<file path="src/rtl/chunker_pkg.sv">
// chunker_pkg: shared helpers for the word-to-chunk streaming block.
// Chunk-count function, level width helper, bit-order codes, stage states.
package chunker_pkg;

   localparam int MSB_FIRST = 0;
   localparam int LSB_FIRST = 1;

   typedef enum logic {
      EMPTY  = 1'b0,
      STREAM = 1'b1
   } stage_t;

   function automatic int nr(input int l, input int m);
      return l / m;
   endfunction

   function automatic int lvl_w(input int depth);
      return $clog2(depth + 1);
   endfunction

endpackage

</file>
<file path="src/rtl/chunker_stream_if.sv">
// chunker_stream_if: word input and chunk output handshakes.
// slave is the chunker side, master is the producer/consumer side.
interface chunker_stream_if #(
   parameter int L = 8,
   parameter int M = 2
);

   logic [L-1:0] data_in;
   logic         in_valid;
   logic         in_ready;
   logic [M-1:0] q;
   logic         valid;
   logic         out_ready;

   modport master (
      output data_in, in_valid, out_ready,
      input  in_ready, q, valid
   );

   modport slave (
      input  data_in, in_valid, out_ready,
      output in_ready, q, valid
   );

endinterface

</file>
<file path="src/rtl/chunker_stream_sync_fifo.sv">
// sync_fifo: single-clock FIFO with occupancy count.
// Push while full and pop while empty are ignored.
module sync_fifo
   import chunker_pkg::*;
#(
   parameter int WIDTH = 8,
   parameter int DEPTH = 4,
   localparam int CW = lvl_w(DEPTH),
   localparam int PW = (DEPTH > 1) ? $clog2(DEPTH) : 1
) (
   input  logic             clk,
   input  logic             reset,
   input  logic             push,
   input  logic             pop,
   input  logic [WIDTH-1:0] din,
   output logic [WIDTH-1:0] dout,
   output logic             full,
   output logic             empty,
   output logic [CW-1:0]    count
);

   logic [WIDTH-1:0] mem [DEPTH];
   logic [PW-1:0]    wr_ptr;
   logic [PW-1:0]    rd_ptr;
   logic             do_push;
   logic             do_pop;

   function automatic logic [PW-1:0] nxt(input logic [PW-1:0] p);
      return (p == PW'(DEPTH - 1)) ? '0 : p + PW'(1);
   endfunction

   assign full    = (count == CW'(DEPTH));
   assign empty   = (count == '0);
   assign do_push = push && !full;
   assign do_pop  = pop && !empty;
   assign dout    = mem[rd_ptr];

   // storage write, no reset needed on data
   always_ff @(posedge clk) begin
      if (do_push)
         mem[wr_ptr] <= din;
   end

   // pointer and occupancy bookkeeping
   always_ff @(posedge clk) begin
      if (reset) begin
         wr_ptr <= '0;
         rd_ptr <= '0;
         count  <= '0;
      end else begin
         if (do_push)
            wr_ptr <= nxt(wr_ptr);
         if (do_pop)
            rd_ptr <= nxt(rd_ptr);
         if (do_push && !do_pop)
            count <= count + CW'(1);
         else if (do_pop && !do_push)
            count <= count - CW'(1);
      end
   end

endmodule

</file>
<file path="src/rtl/chunker_stream.sv">
// chunker_stream: buffers L-bit words and emits them as M-bit chunks.
// Full FIFO drops input and sets a sticky overflow flag.
module chunker_stream
   import chunker_pkg::*;
#(
   parameter int L         = 8,
   parameter int M         = 2,
   parameter int DEPTH     = 4,
   parameter int LSB_FIRST = 0
) (
   input  logic                       clk,
   input  logic                       reset,
   chunker_stream_if.slave            bus,
   output logic [$clog2(DEPTH+1)-1:0] level,
   output logic                       overflow
);

   localparam int NR = nr(L, M);
   localparam int IW = (NR > 1) ? $clog2(NR) : 1;

   if (M < 1 || M > L) begin : g_bad_m
      $error("chunker_stream: M must satisfy 1 <= M <= L");
   end else if (L % M != 0) begin : g_bad_lm
      $error("chunker_stream: L must be a multiple of M");
   end
   if (DEPTH < 1) begin : g_bad_depth
      $error("chunker_stream: DEPTH must be >= 1");
   end

   stage_t        state;
   logic [L-1:0]  word;
   logic [IW-1:0] idx;
   logic [M-1:0]  q_r;
   logic          valid_r;

   logic [L-1:0]  head;
   logic          fifo_full;
   logic          fifo_empty;
   logic          push;
   logic          pop_fire;
   logic          last;
   logic          load;

   function automatic logic [M-1:0] pick(
      input logic [L-1:0] w,
      input int           i
   );
      logic [L-1:0] s;
      int           sel;
      sel = (LSB_FIRST == chunker_pkg::LSB_FIRST) ? i : (NR - 1 - i);
      s   = w >> (sel * M);
      return s[M-1:0];
   endfunction

   assign bus.in_ready = !fifo_full && !reset;
   assign bus.q        = q_r;
   assign bus.valid    = valid_r;

   assign push     = bus.in_valid && bus.in_ready;
   assign pop_fire = valid_r && bus.out_ready;
   assign last     = (idx == IW'(NR - 1));
   assign load     = !fifo_empty &&
                     ((state == EMPTY) || (pop_fire && last));

   sync_fifo #(
      .WIDTH (L),
      .DEPTH (DEPTH)
   ) u_fifo (
      .clk   (clk),
      .reset (reset),
      .push  (push),
      .pop   (load),
      .din   (bus.data_in),
      .dout  (head),
      .full  (fifo_full),
      .empty (fifo_empty),
      .count (level)
   );

   // output stage FSM: load, advance, reload or drain to empty
   always_ff @(posedge clk) begin
      if (reset) begin
         state   <= EMPTY;
         word    <= '0;
         idx     <= '0;
         q_r     <= '0;
         valid_r <= 1'b0;
      end else begin
         unique case (state)
            EMPTY: begin
               if (load) begin
                  word    <= head;
                  idx     <= '0;
                  q_r     <= pick(head, 0);
                  valid_r <= 1'b1;
                  state   <= STREAM;
               end
            end
            STREAM: begin
               if (pop_fire) begin
                  if (!last) begin
                     idx <= idx + IW'(1);
                     q_r <= pick(word, int'(idx) + 1);
                  end else if (load) begin
                     word <= head;
                     idx  <= '0;
                     q_r  <= pick(head, 0);
                  end else begin
                     idx     <= '0;
                     valid_r <= 1'b0;
                     state   <= EMPTY;
                  end
               end
            end
            default: state <= EMPTY;
         endcase
      end
   end

   // sticky flag for words refused because the FIFO was full
   always_ff @(posedge clk) begin
      if (reset)
         overflow <= 1'b0;
      else if (bus.in_valid && fifo_full)
         overflow <= 1'b1;
   end

endmodule

</file>
<file path="src/flat_wrapper.sv">
// flat-port wrapper written by rule: the top's interface ports become plain ports
module chunker_stream_flat import chunker_pkg::*;
#(
   parameter int L         = 8,
   parameter int M         = 2,
   parameter int DEPTH     = 4,
   parameter int LSB_FIRST = 0
)
  (clk, reset, level, overflow, bus_data_in, bus_in_valid, bus_out_ready, bus_in_ready, bus_q, bus_valid);
  chunker_stream_if #(.L(L), .M(M)) bus_i ();
  input  logic clk;
  input  logic reset;
  output logic [$clog2(DEPTH+1)-1:0] level;
  output logic overflow;
  input wire logic [$bits(bus_i.data_in)-1:0] bus_data_in;
  input wire logic [$bits(bus_i.in_valid)-1:0] bus_in_valid;
  input wire logic [$bits(bus_i.out_ready)-1:0] bus_out_ready;
  output wire logic [$bits(bus_i.in_ready)-1:0] bus_in_ready;
  output wire logic [$bits(bus_i.q)-1:0] bus_q;
  output wire logic [$bits(bus_i.valid)-1:0] bus_valid;
  assign bus_i.data_in = bus_data_in;
  assign bus_i.in_valid = bus_in_valid;
  assign bus_i.out_ready = bus_out_ready;
  assign bus_in_ready = bus_i.in_ready;
  assign bus_q = bus_i.q;
  assign bus_valid = bus_i.valid;
  chunker_stream #(.L(L), .M(M), .DEPTH(DEPTH), .LSB_FIRST(LSB_FIRST)) u_core (.clk(clk), .reset(reset), .bus(bus_i), .level(level), .overflow(overflow));
endmodule
</file>
<file path="config.mk">
export PLATFORM = ihp-sg13g2
export DESIGN_NAME = chunker_stream_flat
export DESIGN_NICKNAME = d
export VERILOG_FILES = /design/src/rtl/chunker_pkg.sv /design/src/rtl/chunker_stream_if.sv /design/src/rtl/chunker_stream_sync_fifo.sv /design/src/rtl/chunker_stream.sv /design/src/flat_wrapper.sv
export SDC_FILE = /design/constraint.sdc
export NUM_CORES = 1
export LEC_CHECK = 0
export BUFFER_PORTS_ARGS = -buffer_cell sg13g2_buf_4
export CORE_UTILIZATION = 23
export CTS_CLUSTER_SIZE = 6
export DETAILED_ROUTE_END_ITERATION = 12
export HOLD_SLACK_MARGIN = 0.02
export PLACE_DENSITY = 0.47
export SYNTH_ARGS = -nofsm -noshare
export SYNTH_HDL_FRONTEND = slang
export SYNTH_SLANG_ARGS = --single-unit
</file>
<file path="constraint.sdc">
create_clock -name clk -period 1.4 [get_ports clk]
set_input_delay 0.07 -clock clk [delete_from_list [all_inputs] [get_ports clk]]
set_output_delay 0.07 -clock clk [all_outputs]
set_load 0.05 [all_outputs]
</file>
Yosys cells after proc, flatten, opt, wreduce, memory -nomap -nowiden
Memories as Yosys holds them, arrays and structs flattened. A register that Yosys moved wholly into a read port is not among the register bits. Cells that the tools add are included.

Register bits: 22. Memory bits (writable): 32. Bits of input ports: 12. Output and inout port bits: 8. Logic and storage cells: 77. Memories: 1.

$add $sub $neg: 7. Equality and inequality tests: 8. Shift-type cells: 1. Multiplexer cells: 29. Bitwise operators: 1. Reductions and logical operators: 21.

Memory list: u_core.u_fifo.mem (words 4, width 8, read ports 1, clocked after memory_dff 1, write ports 1, RTL line chunker_stream_sync_fifo.sv:22) `logic [WIDTH-1:0] mem [DEPTH];`.

Operator list (number): $shr A8 B32 Y2 (1); $sub A3 B31 Y31 const A (1); $mux W8 (3); $mux W2 (10); $pmux W8 S2 (1); $logic_and A1 B1 Y1 (10); $mux W1 (9); $ne A2 B2 Y1 const B (4); $pmux W2 S2 (2); $add A2 B1 Y2 const B (3); $eq A2 B2 Y1 const B (3); $mux W3 (2); $logic_not A1 Y1 (5); $pmux W1 S2 (2); $reduce_and A2 Y1 (2); $reduce_and A4 Y1 (1); $add A2 B1 Y3 const B (1); $add A3 B1 Y3 const B (1); $eq A3 B3 Y1 const B (1); $logic_not A3 Y1 (1); $sub A3 B1 Y3 const B (1); $reduce_bool A2 Y1 (1); $logic_or A1 B1 Y1 (1); $not A1 Y1 (1).

Longest topological paths before layout
Depth after elaboration: 9. Gate-level depth with buffers: 6. Depth with buffers taken out: 4.

Hierarchy
From an unflattened synthesis, not the netlist that was laid out.

Cell total of the unflattened synthesis: 212. Area, all modules: 4766.4 µm².

By module, submodules not included: sync_fifo (instances 1, cells each 130, area each 3463.7 µm², sequential area each 2008.5 µm²); chunker_stream (instances 1, cells each 82, area each 1302.7 µm², sequential area each 636.9 µm²).

Worst setup path before layout
Ideal clock, no wire load.

Kind: reg2reg. Start: register u_core.u_fifo.count[1]. End: memory u_core.u_fifo.mem[0][0]. Setup time: 0.122 ns. Data arrival time: 1.112 ns. Data required time: 1.278 ns. Slack: 0.166 ns. Stages on the path, launching flop included: 5. Path buffers: 0. Period minus slack after synthesis: 1.234 ns. Cells stage by stage: dfrbpq_1 nand2b_1 o21ai_1 nor3_2 mux2_1.

Longest elaborated chain between the ends: 7.

RTL lines: from (decl) (RTL line chunker_stream_sync_fifo.sv:19) `output logic [CW-1:0] count`; from (signal assigned) (RTL line chunker_stream_sync_fifo.sv:56) `count <= count + CW'(1);`; from (signal assigned) (RTL line chunker_stream_sync_fifo.sv:58) `count <= count - CW'(1);`; $eq A3 B3 Y1 (*) (RTL line chunker_stream_sync_fifo.sv:32) `assign full = (count == CW'(DEPTH));`; $logic_not A1 Y1 (*) (RTL line chunker_stream_sync_fifo.sv:34, chunker_stream.sv:55); $logic_and A1 B1 Y1 (RTL line chunker_stream.sv:55) `assign bus.in_ready = !fifo_full && !reset;`; $logic_and A1 B1 Y1 (RTL line chunker_stream.sv:59) `assign push = bus.in_valid && bus.in_ready;`; $logic_and A1 B1 Y1 (*) (RTL line chunker_stream_sync_fifo.sv:34) `assign do_push = push && !full;`; $mux W1 (*) (RTL line chunker_stream_sync_fifo.sv:40) `if (do_push)`; $mux W1 (implied by the code) (*) (RTL line chunker_stream_sync_fifo.sv:41) `mem[wr_ptr] <= din;`; to (decl) (RTL line chunker_stream_sync_fifo.sv:22).

Mark *: on every way between the ends. The rest lies on a longest branch, timed or not.

Worst setup path after layout
Start: register u_core.u_fifo.count[0]. End: memory u_core.u_fifo.mem[0][5].

The elaborated chain is that of the path after synthesis.

==> key figures <==
Routing
  – Detailed Route WL: 7.635 mm
  – DR vias: 1,741
  – Routed wire per std cell: 25.03 µm
  – Via-per-instance ratio: 5.708
  – Number of optimization iterations in the first detailed-route pass: 4
  – Final ANT Viol Nets: 0
  – DRC violations left: 0
  – DRT iter0 DRCs: 48

GRT
  – First-pass GRT wire length: 12.50 mm
  – Vias in the first global route: 1,954
  – Largest net degree at the start of global routing: 9
  – GRT Util Overall: 3.558%
  – Remaining Overflow, GRT: 0
  – Number of antenna violations at the first check in global routing: 0

Final layout
  – Area grow syn2layout: 19.86%
  – Commonest non-fill, non-tap cells in the layout: 54 x sg13g2_dfrbpq_1, 54 x sg13g2_tiehi, 39 x sg13g2_mux2_1
  – Share of post-route cells with drive strength above 1: 12.79%
  – Filler Cell Count: 1,350
  – Net total in the final layout: 317
  – Antenna diode count: 0

Setup path
  – Critical Path Source Type: register
  – Delay of the slowest cell on the worst path: 0.20 ns
  – Series of cell instances along the critical path: buf_1, buf_1, o21ai_1, nor3_2, buf_2, mux2_1
  – Critical Path Most Common Cell: sg13g2_buf_1
  – Startpoint-to-endpoint class of the critical path: register to register
  – Top delay family on crit path: buffers and inverters
  – Req. time, crit path: 1.46 ns
  – Buffers plus inverters on the worst setup path: 3
  – Standard cell with the maximum stage delay on the critical path: sg13g2_buf_2
  – Critical-path maximum fanout: 8
  – Kind of end point of the critical path: register
  – Data arrival time of the worst path: 1.31 ns

Place
  – Placer's final routability congestion estimate: 0.4520
  – Post-detailed-placement half-perimeter wirelength: 5.539 mm
  – Number of buffer cells added on primary ports: 19

Power and ir drop
  – Static leakage power: 913.2 nW
  – Power consumption: 3.855 mW
  – Net switching power of the design: 680.8 µW
  – Pwr/cell area: 683.7 nW/µm²
  – Net Sw Frac: 17.66%
  – Cell internal pwr: 3.174 mW
  – Power share of the clock group: 22.2%
  – Fraction of power consumed by sequential logic: 65.0%
  – VDD IR max: 4.459 mV
  – Power share of the combinational group: 12.9%

Logic synthesis
  – Syn Area/Cell: 22.40 µm²
  – Number of warnings reported in the yosys synthesis log: 1
  – Number of instances in the synthesized netlist: 210
  – Top post-synthesis cells by area: sg13g2_dfrbpq_1 56%, sg13g2_mux2_1 15%, sg13g2_mux4_1 6.5%
  – Synthesized flop and latch total: 54
  – Synth top area share: 56.23%
  – Post-synth design cell area: 4705 µm²
  – Unique cell type count in the Yosys netlist: 29
  – Sequential fraction of the synthesis area: 56.23%
  – Post-synth top area cell: sg13g2_dfrbpq_1

Floorplan
  – Placement Rows: 37
  – IO Pins: 20
  – Initial core utilization: 23.60%
  – Area of the placeable core: 19,940 µm²
  – Chip Width: 178.0 µm
  – Number of well-tap cells placed: 0
  – Die area: 31,690 µm²
  – Y dimension of the die: 178.0 µm

Hold path
  – Class of the tightest hold or removal check: primary input to register

STA
  – RSZ-0062 raised after global routing: false
  – Final setup viols: 0
  – Minimum clock period after layout: 1.252 ns
  – Peak Freq: 0.7987 GHz
  – Portion of the clock cycle consumed by the worst path in the final layout: 89.44%
  – Max-fanout violation count: 0
  – Final count of hold timing violations: 0
  – Worst slew margin: 85.35%
  – Aggregate negative setup slack: 0 ns
  – Total count of max-transition violations in the final report: 0
  – Slew at the pin closest to its max-slew limit: 0.3673 ns
  – Clk_skew: 0.002437 ns

Clock network
  – Root Buffer Master: sg13g2_buf_8
  – Inserted Clock Buffers: 9
  – H-tree levels: 3
  – Clock-pin slew on the worst setup and hold paths: 0.03 ns
  – Latest clock arrival within the worst-skew pair: 0.18 ns
  – Hold Buf Count CTS: 0
  – Clk sink count: 54
  – Maximum count of clock buffers along a single path: 2
  – CTS tree: built

Job
  – Number of maximum-capacitance constraint violations: 0

Run status
  – Outcome: complete, no violations
-- through the flow --
step,worst slack [ns],hold slack (ns),util [%],instance area (µm²),cells
after floorplan,0.1662,0.1896,-,5089,263
after global placement,0.01294,0.2375,27.09,5401,293
after detailed placement,0.03487,0.2400,27.09,5401,293
after CTS,0.02269,0.04267,28.21,5625,304
after global routing,0.06253,0.04798,28.28,5639,305
final,0.1479,0.05204,28.28,5639,305
-- area by class of cell --
cell class	count	area (µm²)	area share, %
clock buffers	9	212.3	3.764
clock inverters	2	10.89	0.1931
inverters	8	43.55	0.7722
multi-input cells	138	1892	33.56
flip-flops and latches	54	2645	46.91
tie cells	54	391.9	6.950
repair buffers	40	442.7	7.851
-- final timing paths --
kind	start	end	slack (ns)	cells after the start
max reg2reg	u_core.u_fifo.count[0]	u_core.u_fifo.mem[0][5]	0.15	6
max	u_core.u_fifo.count[0]	u_core.u_fifo.mem[0][5]	0.15	6
min reg2reg	u_core.overflow	u_core.overflow	0.29	2
min	reset	u_core.u_fifo.wr_ptr[1]	0.05	2
-- sequential cells by signal, summed over array words and instances, names as in the netlist, 2 cells and up, named ones only --
| register | flops |
|---|---|
| u_core.u_fifo.mem | 32 |
| u_core.bus.q | 2 |
| u_core.u_fifo.count | 3 |
| u_core.idx | 2 |
| u_core.u_fifo.wr_ptr | 2 |
| u_core.word | 6 |
| u_core.u_fifo.rd_ptr | 2 |
-- synth_stat cells, drive strengths merged --
cell,number
a21o,2
a21oi,18
a221oi,3
a22oi,1
and2,4
and4,1
buf,9
dfrbpq,54
inv,8
mux2,39
mux4,8
nand2,12
nand2b,9
nand3,4
nand4,4
nor2,11
nor2b,4
nor3,4
nor4,1
o21ai,8
or2,1
or3,2
tiehi,1
xnor2,1
xor2,1
-- what timing repair did --
action,in CTS,in global routing
endpoints found under the setup margin,0,8
setup buffers,0,1
gates resized for setup,0,0
-- power by group through the flow --
stage	Sequential, mW	Combinational [mW]	Clock (mW)
2_1_floorplan	2.51	0.381	0
3_3_place_gp	2.53	0.495	0
3_5_place_dp	2.53	0.498	0
4_1_cts	2.51	0.503	0.888
5_1_grt	2.53	0.552	0.943
6_report	2.50	0.496	0.854
-- cell families after synthesis --
group                  after synthesis  synth area share (%)
AO/OA/AOI/OAI                       32                 6.825
buffers and inverters               17                 3.394
XOR/XNOR                             2                0.6171
flip-flops                          54                 56.23
other                                1                0.1543
AND/OR/NAND/NOR                     57                 11.26
multiplexers                        47                 21.52
-- per-layer routing --
metal   up-vias  track usage [%]  routed length, µm
Metal1      940                -                  -
Metal4        0                0                 26
Metal5        -                0                  0
Metal2      795            8.381               4002
Metal3        6            6.066               3606
Power figures use the tool's default switching activity.
